**src/rtl/button_decoder_pkg.sv**
```systemverilog
// Shared definitions for the two-button decoder: per-button FSM state
// encoding, default tick constants and the counter-width helper.
package button_decoder_pkg;

  typedef enum logic [1:0] {
    ST_IDLE        = 2'd0,
    ST_DEB_PRESS   = 2'd1,
    ST_HELD        = 2'd2,
    ST_DEB_RELEASE = 2'd3
  } btn_state_t;

  // Tick period is 2**DEF_CLK_DIV_BITS CLK cycles (about 24.4 kHz at 100 MHz).
  localparam int DEF_CLK_DIV_BITS   = 12;
  // About 20 ms of stable samples before a level change is accepted.
  localparam int DEF_DEBOUNCE_TICKS = 488;
  // About 1 s of holding before a long press is reported.
  localparam int DEF_LONG_TICKS     = 24414;

  // Width of a counter that must hold the larger of the two tick limits.
  function automatic int cnt_width(input int a, input int b);
    return $clog2(((a > b) ? a : b) + 1);
  endfunction

endpackage

```
**src/rtl/button_fsm.sv**
```systemverilog
// Per-button debounce / press / release / long-press state machine.
// All counting and transitions happen on tick cycles only; event outputs
// are registered one-CLK pulses. Long-press detection is present only when
// BUTTON_DECODER_LONG_EN is defined; otherwise long_pulse is tied low.
module button_fsm
  import button_decoder_pkg::*;
#(
  parameter int DEBOUNCE_TICKS = DEF_DEBOUNCE_TICKS,
  parameter int LONG_TICKS     = DEF_LONG_TICKS
) (
  input  logic       CLK,
  input  logic       RST_N,
  input  logic       tick,
  input  logic       pressed,
  output logic       level,
  output logic       press_pulse,
  output logic       release_pulse,
  output logic       long_pulse,
  output logic [1:0] dbg_state
);

  localparam int CW = cnt_width(DEBOUNCE_TICKS, LONG_TICKS);

  btn_state_t    state_q, state_d;
  logic [CW-1:0] cnt_q, cnt_d;
  logic          level_q, level_d;
  logic          press_q, press_d;
  logic          release_q, release_d;
`ifdef BUTTON_DECODER_LONG_EN
  logic [CW-1:0] hold_q, hold_d;
  logic          long_flag_q, long_flag_d;
  logic          long_q, long_d;
`endif

  // State, counters and registered event pulses.
  always_ff @(posedge CLK) begin
    if (!RST_N) begin
      state_q     <= ST_IDLE;
      cnt_q       <= '0;
      level_q     <= 1'b0;
      press_q     <= 1'b0;
      release_q   <= 1'b0;
`ifdef BUTTON_DECODER_LONG_EN
      hold_q      <= '0;
      long_flag_q <= 1'b0;
      long_q      <= 1'b0;
`endif
    end else begin
      state_q     <= state_d;
      cnt_q       <= cnt_d;
      level_q     <= level_d;
      press_q     <= press_d;
      release_q   <= release_d;
`ifdef BUTTON_DECODER_LONG_EN
      hold_q      <= hold_d;
      long_flag_q <= long_flag_d;
      long_q      <= long_d;
`endif
    end
  end

  // Next-state logic; pulses default low so they last exactly one CLK.
  always_comb begin
    state_d     = state_q;
    cnt_d       = cnt_q;
    level_d     = level_q;
    press_d     = 1'b0;
    release_d   = 1'b0;
`ifdef BUTTON_DECODER_LONG_EN
    hold_d      = hold_q;
    long_flag_d = long_flag_q;
    long_d      = 1'b0;
`endif
    if (tick) begin
      case (state_q)
        ST_IDLE: begin
          if (pressed) begin
            state_d = ST_DEB_PRESS;
            cnt_d   = CW'(1);
          end
        end
        ST_DEB_PRESS: begin
          if (!pressed) begin
            state_d = ST_IDLE;
          end else if (cnt_q == CW'(DEBOUNCE_TICKS - 1)) begin
            state_d     = ST_HELD;
            cnt_d       = cnt_q + 1'b1;
            level_d     = 1'b1;
            press_d     = 1'b1;
`ifdef BUTTON_DECODER_LONG_EN
            hold_d      = '0;
            long_flag_d = 1'b0;
`endif
          end else begin
            cnt_d = cnt_q + 1'b1;
          end
        end
        ST_HELD: begin
          if (!pressed) begin
            state_d = ST_DEB_RELEASE;
            cnt_d   = CW'(1);
          end else begin
`ifdef BUTTON_DECODER_LONG_EN
            // Saturate at LONG_TICKS; long_flag keeps LONG to one pulse per press.
            if (hold_q != CW'(LONG_TICKS)) begin
              hold_d = hold_q + 1'b1;
              if ((hold_q == CW'(LONG_TICKS - 1)) && !long_flag_q) begin
                long_d      = 1'b1;
                long_flag_d = 1'b1;
              end
            end
`endif
          end
        end
        ST_DEB_RELEASE: begin
          if (pressed) begin
            state_d = ST_HELD;
          end else if (cnt_q == CW'(DEBOUNCE_TICKS - 1)) begin
            state_d   = ST_IDLE;
            cnt_d     = cnt_q + 1'b1;
            level_d   = 1'b0;
            release_d = 1'b1;
          end else begin
            cnt_d = cnt_q + 1'b1;
          end
        end
        default: state_d = ST_IDLE;
      endcase
    end
  end

  assign level         = level_q;
  assign press_pulse   = press_q;
  assign release_pulse = release_q;
  assign dbg_state     = state_q;
`ifdef BUTTON_DECODER_LONG_EN
  assign long_pulse    = long_q;
`else
  assign long_pulse    = 1'b0;
`endif

endmodule

```
**src/rtl/button_decoder.sv**
```systemverilog
// Two-button decoder: pad synchronizers, shared tick divider, one
// button_fsm per button and the COMBO detector. Long-press outputs are
// active only when BUTTON_DECODER_LONG_EN is defined.
// DBG_STATE exposes {but2_state, but1_state} for observation.
module button_decoder
  import button_decoder_pkg::*;
#(
  parameter int CLK_DIV_BITS   = DEF_CLK_DIV_BITS,
  parameter int DEBOUNCE_TICKS = DEF_DEBOUNCE_TICKS,
  parameter int LONG_TICKS     = DEF_LONG_TICKS
) (
  input  logic       CLK,
  input  logic       RST_N,
  input  logic       BUT1,
  input  logic       BUT2,
  output logic       BUT1_LEVEL,
  output logic       BUT2_LEVEL,
  output logic       BUT1_PRESS,
  output logic       BUT2_PRESS,
  output logic       BUT1_RELEASE,
  output logic       BUT2_RELEASE,
  output logic       BUT1_LONG,
  output logic       BUT2_LONG,
  output logic       COMBO,
  output logic [3:0] DBG_STATE
);

  logic [1:0]              sync1_q, sync2_q;
  logic [CLK_DIV_BITS-1:0] div_q;
  logic                    tick;
  logic                    both_prev_q;
  logic                    combo_q;
  logic [1:0]              st1, st2;

  // Two-flop synchronizers; reset to the released (high) pad level.
  always_ff @(posedge CLK) begin
    if (!RST_N) begin
      sync1_q <= 2'b11;
      sync2_q <= 2'b11;
    end else begin
      sync1_q <= {BUT2, BUT1};
      sync2_q <= sync1_q;
    end
  end

  // Free-running divider; the tick enable marks its all-ones to zero wrap.
  always_ff @(posedge CLK) begin
    if (!RST_N) div_q <= '0;
    else        div_q <= div_q + 1'b1;
  end

  assign tick = &div_q;

  button_fsm #(
    .DEBOUNCE_TICKS (DEBOUNCE_TICKS),
    .LONG_TICKS     (LONG_TICKS)
  ) u_but1 (
    .CLK           (CLK),
    .RST_N         (RST_N),
    .tick          (tick),
    .pressed       (~sync2_q[0]),
    .level         (BUT1_LEVEL),
    .press_pulse   (BUT1_PRESS),
    .release_pulse (BUT1_RELEASE),
    .long_pulse    (BUT1_LONG),
    .dbg_state     (st1)
  );

  button_fsm #(
    .DEBOUNCE_TICKS (DEBOUNCE_TICKS),
    .LONG_TICKS     (LONG_TICKS)
  ) u_but2 (
    .CLK           (CLK),
    .RST_N         (RST_N),
    .tick          (tick),
    .pressed       (~sync2_q[1]),
    .level         (BUT2_LEVEL),
    .press_pulse   (BUT2_PRESS),
    .release_pulse (BUT2_RELEASE),
    .long_pulse    (BUT2_LONG),
    .dbg_state     (st2)
  );

  // COMBO: rising edge of "both levels pressed", registered one CLK later.
  always_ff @(posedge CLK) begin
    if (!RST_N) begin
      both_prev_q <= 1'b0;
      combo_q     <= 1'b0;
    end else begin
      both_prev_q <= BUT1_LEVEL & BUT2_LEVEL;
      combo_q     <= BUT1_LEVEL & BUT2_LEVEL & ~both_prev_q;
    end
  end

  assign COMBO     = combo_q;
  assign DBG_STATE = {st2, st1};

endmodule
```
**config.mk**
```make
export PLATFORM = ihp-sg13g2
export DESIGN_NAME = button_decoder
export DESIGN_NICKNAME = d
export VERILOG_FILES = /design/src/rtl/button_decoder_pkg.sv /design/src/rtl/button_fsm.sv /design/src/rtl/button_decoder.sv
export SDC_FILE = /design/constraint.sdc
export NUM_CORES = 1
export LEC_CHECK = 0
export BUFFER_PORTS_ARGS = -buffer_cell sg13g2_buf_4
export CAP_MARGIN = 20
export CORE_MARGIN = 20
export CORE_UTILIZATION = 60
export CTS_CLUSTER_SIZE = 7
export DETAILED_ROUTE_END_ITERATION = 6
export GPL_TIMING_DRIVEN = 0
export PLACE_DENSITY = 0.86
export SLEW_MARGIN = 20
export SYNTH_ARGS = -nofsm -noshare
export SYNTH_HDL_FRONTEND = slang
export SYNTH_HIERARCHICAL = 1
export SYNTH_SLANG_ARGS = --single-unit
```
**constraint.sdc**
```tcl
create_clock -name CLK -period 2.5 [get_ports CLK]
set_input_delay 0.375 -clock CLK [delete_from_list [all_inputs] [get_ports CLK]]
set_output_delay 0.375 -clock CLK [all_outputs]
set_load 0.1 [all_outputs]
```
==> results of run 1 <==
==> per-layer routing <==
layer,up-vias,track usage [%],share of wire (%)
Metal4,2,0.02387,6.4
Metal2,1366,20.65,52
Metal3,136,11.14,41
Metal5,-,0,0.27
Metal1,1552,-,-
==> placed cells by master, fill, tap and decap left out <==
master,n
nand3_1,33
xnor2_1,3
nand4_1,34
xor2_1,5
mux2_1,14
nand2b_1,7
tiehi,58
dfrbpq_1,58
a22oi_1,2
nand2_2,2
and2_1,14
or2_1,6
and3_1,14
o21ai_1,18
tielo,2
or4_1,2
nor4_1,11
nand2_1,25
nand3b_1,7
nor3_1,13
a21o_1,6
or3_1,2
inv_1,31
buf_4,16
a21oi_2,1
buf_2,1
a21oi_1,19
nor2b_1,4
buf_1,33
nor2_1,23
and4_1,8
buf_8,17
==> final timing paths <==
check / start / slack [ns] / endpoint / depth (start not counted)
max: div_q[0] / 0.47 / u_but1/cnt_q[4] / 10
min: BUT1 / 0.21 / sync1_q[0] / 2
max reg2reg: div_q[0] / 0.47 / u_but1/cnt_q[4] / 10
min reg2reg: both_prev_q / 0.23 / COMBO / 1
==> power by group through the flow <==
| stage | clock network (µW) | logic (µW) | registers, µW |
|---|---|---|---|
| 4_1_cts | 772 | 47.5 | 1260 |
| 2_1_floorplan | 0 | 33.1 | 1270 |
| 3_3_place_gp | 0 | 42.0 | 1270 |
| 3_5_place_dp | 0 | 47.5 | 1270 |
| 6_report | 757 | 49.6 | 1260 |
| 5_1_grt | 807 | 55.8 | 1260 |
==> stage by stage <==
stage	area, µm²	setup slack [ns]
after detailed placement	6717	0.5125
final	7141	0.4710
after floorplan	6390	0.9610
after CTS	7141	0.4819
after global routing	7141	0.3138
after global placement	6594	0.6960
==> worst max-delay path, cell delays in order (launching register included) <==
cell and delay [ns]:
dfrbpq_1 0.24, nand4_1 0.29, nor3_1 0.22, and3_1 0.18, buf_1 0.11, buf_1 0.19
nand2_2 0.16, buf_4 0.12, buf_1 0.16, o21ai_1 0.13, a21o_1 0.11
==> area by class of cell <==
class | count | area, µm²
plain buffers | 19 | 163.3
inverters | 25 | 136.1
clock buffers | 17 | 391.9
multi-input cells | 273 | 2814
flip-flops and latches | 58 | 2841
tie cells | 60 | 435.5
repair buffers | 31 | 326.6
fillers | 401 | 2248
clock inverters | 6 | 32.66
==> logic make-up after synthesis <==
group / share of synthesized area, %
simple gates: 33.31
flops: 47.43
compound gates: 7.479
buf+inv: 4.997
mux: 4.240
xor+xnor: 1.938
other cells: 0.6057
==> flip-flops by register name (all words and copies together) (netlist names) <==
name and cells:
u_but2/cnt_q 15, u_but2/release_pulse 1, sync1_q 2, u_but1/cnt_q 15
u_but2/level 1, u_but2/dbg_state 2, COMBO 1, sync2_q 2
both_prev_q 1, u_but1/dbg_state 2, div_q 12, u_but1/press_pulse 1
u_but1/release_pulse 1, u_but2/press_pulse 1, u_but1/level 1
==> results by group, run 1 <==
GRT
  – Initial antenna violation count: 0
  – Total grt overflow: 0
  – Vias in the first global route: a little under 3k
  – Largest net degree at the start of global routing: 17
  – First-pass GRT wire length: about 17000 µm
  – Total GRT Usage: ~7.7%

Synthesis
  – Synth top area share: about 47%
  – Cell Area, Synth: 5991 µm²
  – Post-synthesis sequential area ratio: between 40% and 50%
  – Leading area contributor after synthesis: dfrbpq_1
  – Synth Register Bits: 58
  – Synth cell count leaders: 58 x dfrbpq_1, 34 x nand4_1, 33 x nand3_1
  – Top-count cell post-synth: dfrbpq_1
  – Dominant cells by area after synthesis: dfrbpq_1 47%, nand4_1 6.2%, nand3_1 5.0%, mux2_1 4.2%, nand2_1 3.0%
  – Mapped Avg Cell Area: about 16 µm²
  – Warnings, synthesis: 5
  – Primary FF master, synth: dfrbpq_1
  – Cells after synthesis: 380
  – Yosys cell types: 32

Final layout
  – Layout area overhead: 19.20%
  – Nets: between 400 and 500
  – Inserted Diodes: 0
  – Fin util: between 70% and 80%
  – Fin cells: between 400 and 500
  – Share of cells above drive strength 1: ~7.6%

Power
  – Cell Pwr Density: slightly below 300 nW/µm²
  – Lkg Pwr: between 0.15 and 0.2 µW
  – Clock power frac: between 30% and 40%
  – NetSw: slightly above 300 µW
  – Net Sw Frac: about 15%
  – Internal: 1757 µW
  – Comb pwr share: 2.4%
  – Sequential Power Share: about 60%
  – Overall power after layout: 2067 µW
  – Worst vdd ir: between 3 and 4 mV

Clock network
  – Post_cts resized: 0
  – Clock tree buffer depth: 2
  – Postcts setup bufs: 0
  – Clock Sinks: 58
  – Hold-fix buffers, CTS: 0
  – H-tree levels: 4
  – Clock tree root buffer cell: buf_4
  – CTS Buf Count: 17
  – Clk pin slew, worst setup/hold paths: about 0.030 ns
  – Worst-Skew Late Latency: ~0.33 ns
  – CTS tree: built

Setup path
  – WS Path Type: reg -> reg
  – Req. time, crit path: between 2 and 3 ns
  – Worst Setup End Kind: flip-flop
  – Crit start category: flip-flop
  – Crit-path max FO: 8
  – Worst EP arrival: 2.24 ns

Detailed routing
  – Drt via density: about 6.2
  – Number of remaining DRC errors: 0
  – WL/cell: roughly 21 µm
  – Total routed wirelength: 10480 µm
  – Routed Metal4 length: slightly below 700 µm
  – Initial DRC count: 281
  – Via count: roughly 3.1k
  – Metal3 wire length: about 4300 µm
  – Pre-antenna DRT Iters: 4
  – Post-route antenna net violation count: 0
  – Wl on Metal2: 5451 µm

Timing
  – Rel. slew slack: between 80% and 90%
  – Final Cycle Share: between 80% and 90%
  – Min cycle time layout: just over 2 ns
  – Max-fanout violation count: 1
  – RSZ-0062 raised after global routing: no
  – Final setup violation count: 0
  – Final hold violations: 0
  – Worst Max-Slew Pin Slew: 0.3676 ns
  – Fin Setup TNS: 0 ns
  – Worst-case clock skew: roughly 0.0074 ns
  – Slew Viols, Final: 0
  – Max Clk Rate: approximately 490 MHz
  – Hold WS: between 0.2 and 0.25 ns

Floorplan
  – Initial core utilization: about 64%
  – Die X: around 140 µm
  – Std-Cell Rows: 25
  – Area of the die: just under 20000 µm²
  – I/O pins: 17
  – Well Taps: 0
  – Core area: ~9400 µm²
  – Die Ht: approximately 140 µm

Place
  – IO Port Bufs: 14
  – Placed cells: around 470
  – Post-DP HPWL: 8141 µm
  – RD Place Congestion: between 0.4 and 0.5

Outcome
  – Status: complete, but fails checks
  – Violated checks: fanout limit

Hold path
  – Worst Hold Class: in -> reg

Flow run
  – MaxCap Viol Count: 0
Note: power is estimated with default switching activity, not from simulation.
==> run 2, diff against run 1 <==
==> constraint.sdc (replaced) <==
create_clock -name CLK -period 2 [get_ports CLK]
set_input_delay 0.3 -clock CLK [delete_from_list [all_inputs] [get_ports CLK]]
set_output_delay 0.3 -clock CLK [all_outputs]
set_load 0.1 [all_outputs]
==> run 2 against run 1 <==
Net effect: sequential share of layout area down 0.13 points; combinational power up 25%; first-iteration DRC count up 0.71%; largest cell class unchanged; clock power up 25%; sequential power up 25%; the run still ends with fanout limit unresolved; flip-flop and latch count unchanged; die area unchanged; routed wire length up 0.86%.
==> results by group, run 2 (synthesis results as in run 1) <==
Outcome
  – Status: complete, but fails checks
  – Violated checks: fanout limit

Timing
  – Slew Viols, Final: 0 (unchanged)
  – Fin Setup TNS: 0 ns (unchanged)
  – Worst Max-Slew Pin Slew: 0.3563 ns (-0.01123 ns)
  – Final hold violations: 0 (unchanged)
  – Setup ws final: 0.1738 ns (-0.2972 ns)
  – Rel. slew slack: 85.79% (+0.45 points)
  – RSZ-0062 raised after global routing: no
  – Final Cycle Share: 91.31% (+10 points)
  – Max-fanout violation count: 1 (unchanged)
  – Final setup violation count: 0 (unchanged)
  – Max Clk Rate: 547.6 MHz (+11%)
  – Min cycle time layout: 1.826 ns (-0.2028 ns)
  – Worst-case clock skew: 0.006544 ns (-0.0008953 ns)
  – Hold WS: 0.1333 ns (-0.07220 ns)

Final layout
  – Fillers: 399 (-0.50%)
  – Most frequent cells in the layout: 58 x dfrbpq_1, 58 x tiehi, 35 x buf_1, 34 x nand4_1, 33 x nand3_1
  – Nets: 492 (+0.61%)
  – Inserted Diodes: 0 (unchanged)
  – Layout area overhead: 19.59%
  – Biggest regs: u_but1/cnt_q (15), u_but2/cnt_q (15), div_q (12)
  – Share of cells above drive strength 1: 7.724% (+0.16 points)
  – Fin util: 76.31% (+0.25 points)

Setup path
  – Crit start category: flip-flop
  – Crit-path max FO: 8 (unchanged)
  – Worst Setup End Kind: flip-flop
  – WS Path Type: reg -> reg
  – CP Launch Point: div_q[4]
  – Worst EP arrival: 2.03 ns (-0.21 ns)
  – R2r startpoint: div_q[4]
  – Req. time, crit path: 2.21 ns (-0.50 ns)

Detailed routing
  – Initial DRC count: 283 (+0.71%)
  – WL/cell: 21.49 µm (+0.24%)
  – Metal3 wire length: 4371 µm (+0.97%)
  – Drt via density: 6.142 (-1.7%)
  – Post-route antenna net violation count: 0 (unchanged)
  – Routed Metal4 length: 623 µm (-7.7%)
  – Via count: 3022 (-1.1%)
  – Pre-antenna DRT Iters: 4 (unchanged)
  – Top Layer Used: Metal5
  – Total routed wirelength: 10570 µm (+0.86%)
  – Wl on Metal2: 5554 µm (+1.9%)
  – Number of remaining DRC errors: 0 (unchanged)

Clock network
  – Hold-fix buffers, CTS: 0 (unchanged)
  – Worst-Skew Late Latency: 0.33 ns (about the same)
  – Clk pin slew, worst setup/hold paths: 0.03 ns (about the same)
  – CTS tree: built
  – CTS Buf Count: 17 (unchanged)
  – H-tree levels: 4 (unchanged)
  – Clock tree buffer depth: 2 (unchanged)
  – Clock tree root buffer cell: buf_4
  – Clock Sinks: 58 (unchanged)

GRT
  – Total GRT Usage: 7.655% (unchanged)
  – Total grt overflow: 0 (unchanged)
  – First-pass GRT wire length: 17200 µm (unchanged)
  – Largest net degree at the start of global routing: 17 (unchanged)
  – Vias in the first global route: 2932 (+0.24%)
  – Initial antenna violation count: 0 (unchanged)

Floorplan
  – Initial core utilization: 63.81% (unchanged)
  – Die X: 139.9 µm (unchanged)
  – I/O pins: 17 (unchanged)
  – Die Ht: 139.9 µm (unchanged)
  – Area of the die: 19580 µm² (unchanged)
  – Std-Cell Rows: 25 (unchanged)
  – Core area: 9390 µm² (unchanged)
  – Well Taps: 0 (unchanged)

Place
  – Post-DP HPWL: 8141 µm (unchanged)
  – IO Port Bufs: 14 (unchanged)
  – Worst slack at placement: 0.01255 ns (-0.5000 ns)
  – RD Place Congestion: 0.4921 (unchanged)

Power
  – Clock power frac: 36.6% (about the same)
  – Comb pwr share: 2.4% (about the same)
  – Worst vdd ir: 4.028 mV (+25%)
  – Cell Pwr Density: 360.4 nW/µm² (+25%)
  – Net Sw Frac: 14.96% (-0.046 points)
  – Lkg Pwr: 0.1803 µW (-0.43%)
  – NetSw: 386.3 µW (+25%)
  – Sequential Power Share: 61.0% (about the same)
  – Internal: 2195 µW (+25%)

Hold path
  – Hold Crit Start: BUT1
  – Worst Hold Class: in -> reg

Flow run
  – MaxCap Viol Count: 0 (unchanged)
-- run 2: cell count changes in the layout (fill, tap and decap cells not counted) --
cell,previous run,this run
buf_1,33,35
buf_2,1,2
-- run 2: metal layers --
| layer | up-vias | track usage (%) |
|---|---|---|
| Metal1 | 1559 | - |
| Metal2 | 1336 | 20.63 |
| Metal3 | 125 | 11.16 |
| Metal4 | 2 | 0.02387 |
| Metal5 | - | 0 |
-- run 2: critical path, cell delays in order (launching register included) --
cell and delay [ns]:
dfrbpq_1 0.24, nand4_1 0.19, nor3_1 0.19, and3_1 0.17, buf_1 0.11, buf_2 0.15, nand2_2 0.13, buf_4 0.12
buf_1 0.16, o21ai_1 0.13, a21o_1 0.11
-- run 2: layout make-up --
cell class	count	area (µm²)	share of cell area, %
clock buffers	17	391.9	5.470
tie cells	60	435.5	6.077
flip-flops and latches	58	2841	39.66
multi-input cells	273	2814	39.28
inverters	25	136.1	1.899
plain buffers	19	163.3	2.279
clock inverters	6	32.66	0.4558
repair buffers	34	350.2	4.887
-- run 2: worst paths after layout --
check             cells after the start  slack (ns)              end
setup / recovery                     10        0.17  u_but1/cnt_q[4]
hold / removal                        2        0.13       sync1_q[0]
setup reg to reg                     10        0.17  u_but1/cnt_q[4]
hold reg to reg                       1        0.23            COMBO
-- run 2: repair_timing --
| item | in CTS | in global routing |
|---|---|---|
| pin swaps | 0 | 1 |
| setup buffers | 1 | 2 |
| resized for setup | 0 | 1 |
| setup endpoints to repair | 1 | 11 |
-- run 2: metrics by stage --
stage | cells | area [µm²] | total power, µW
after floorplan | 435 | 6390 | 1631
after global placement | 449 | 6594 | 1643
after detailed placement | 466 | 6717 | 1650
after CTS | 490 | 7149 | 2599
after global routing | 492 | 7165 | 2653
final | 492 | 7165 | 2582
-- run 2: power groups by stage --
stage	registers (µW)	logic, µW	clock network (µW)
floorplan	1590	41.4	0
global placement	1590	52.5	0
detailed placement	1590	59.3	0
CTS	1580	59.4	964
global route	1570	69.7	1010
finish	1580	61.8	944
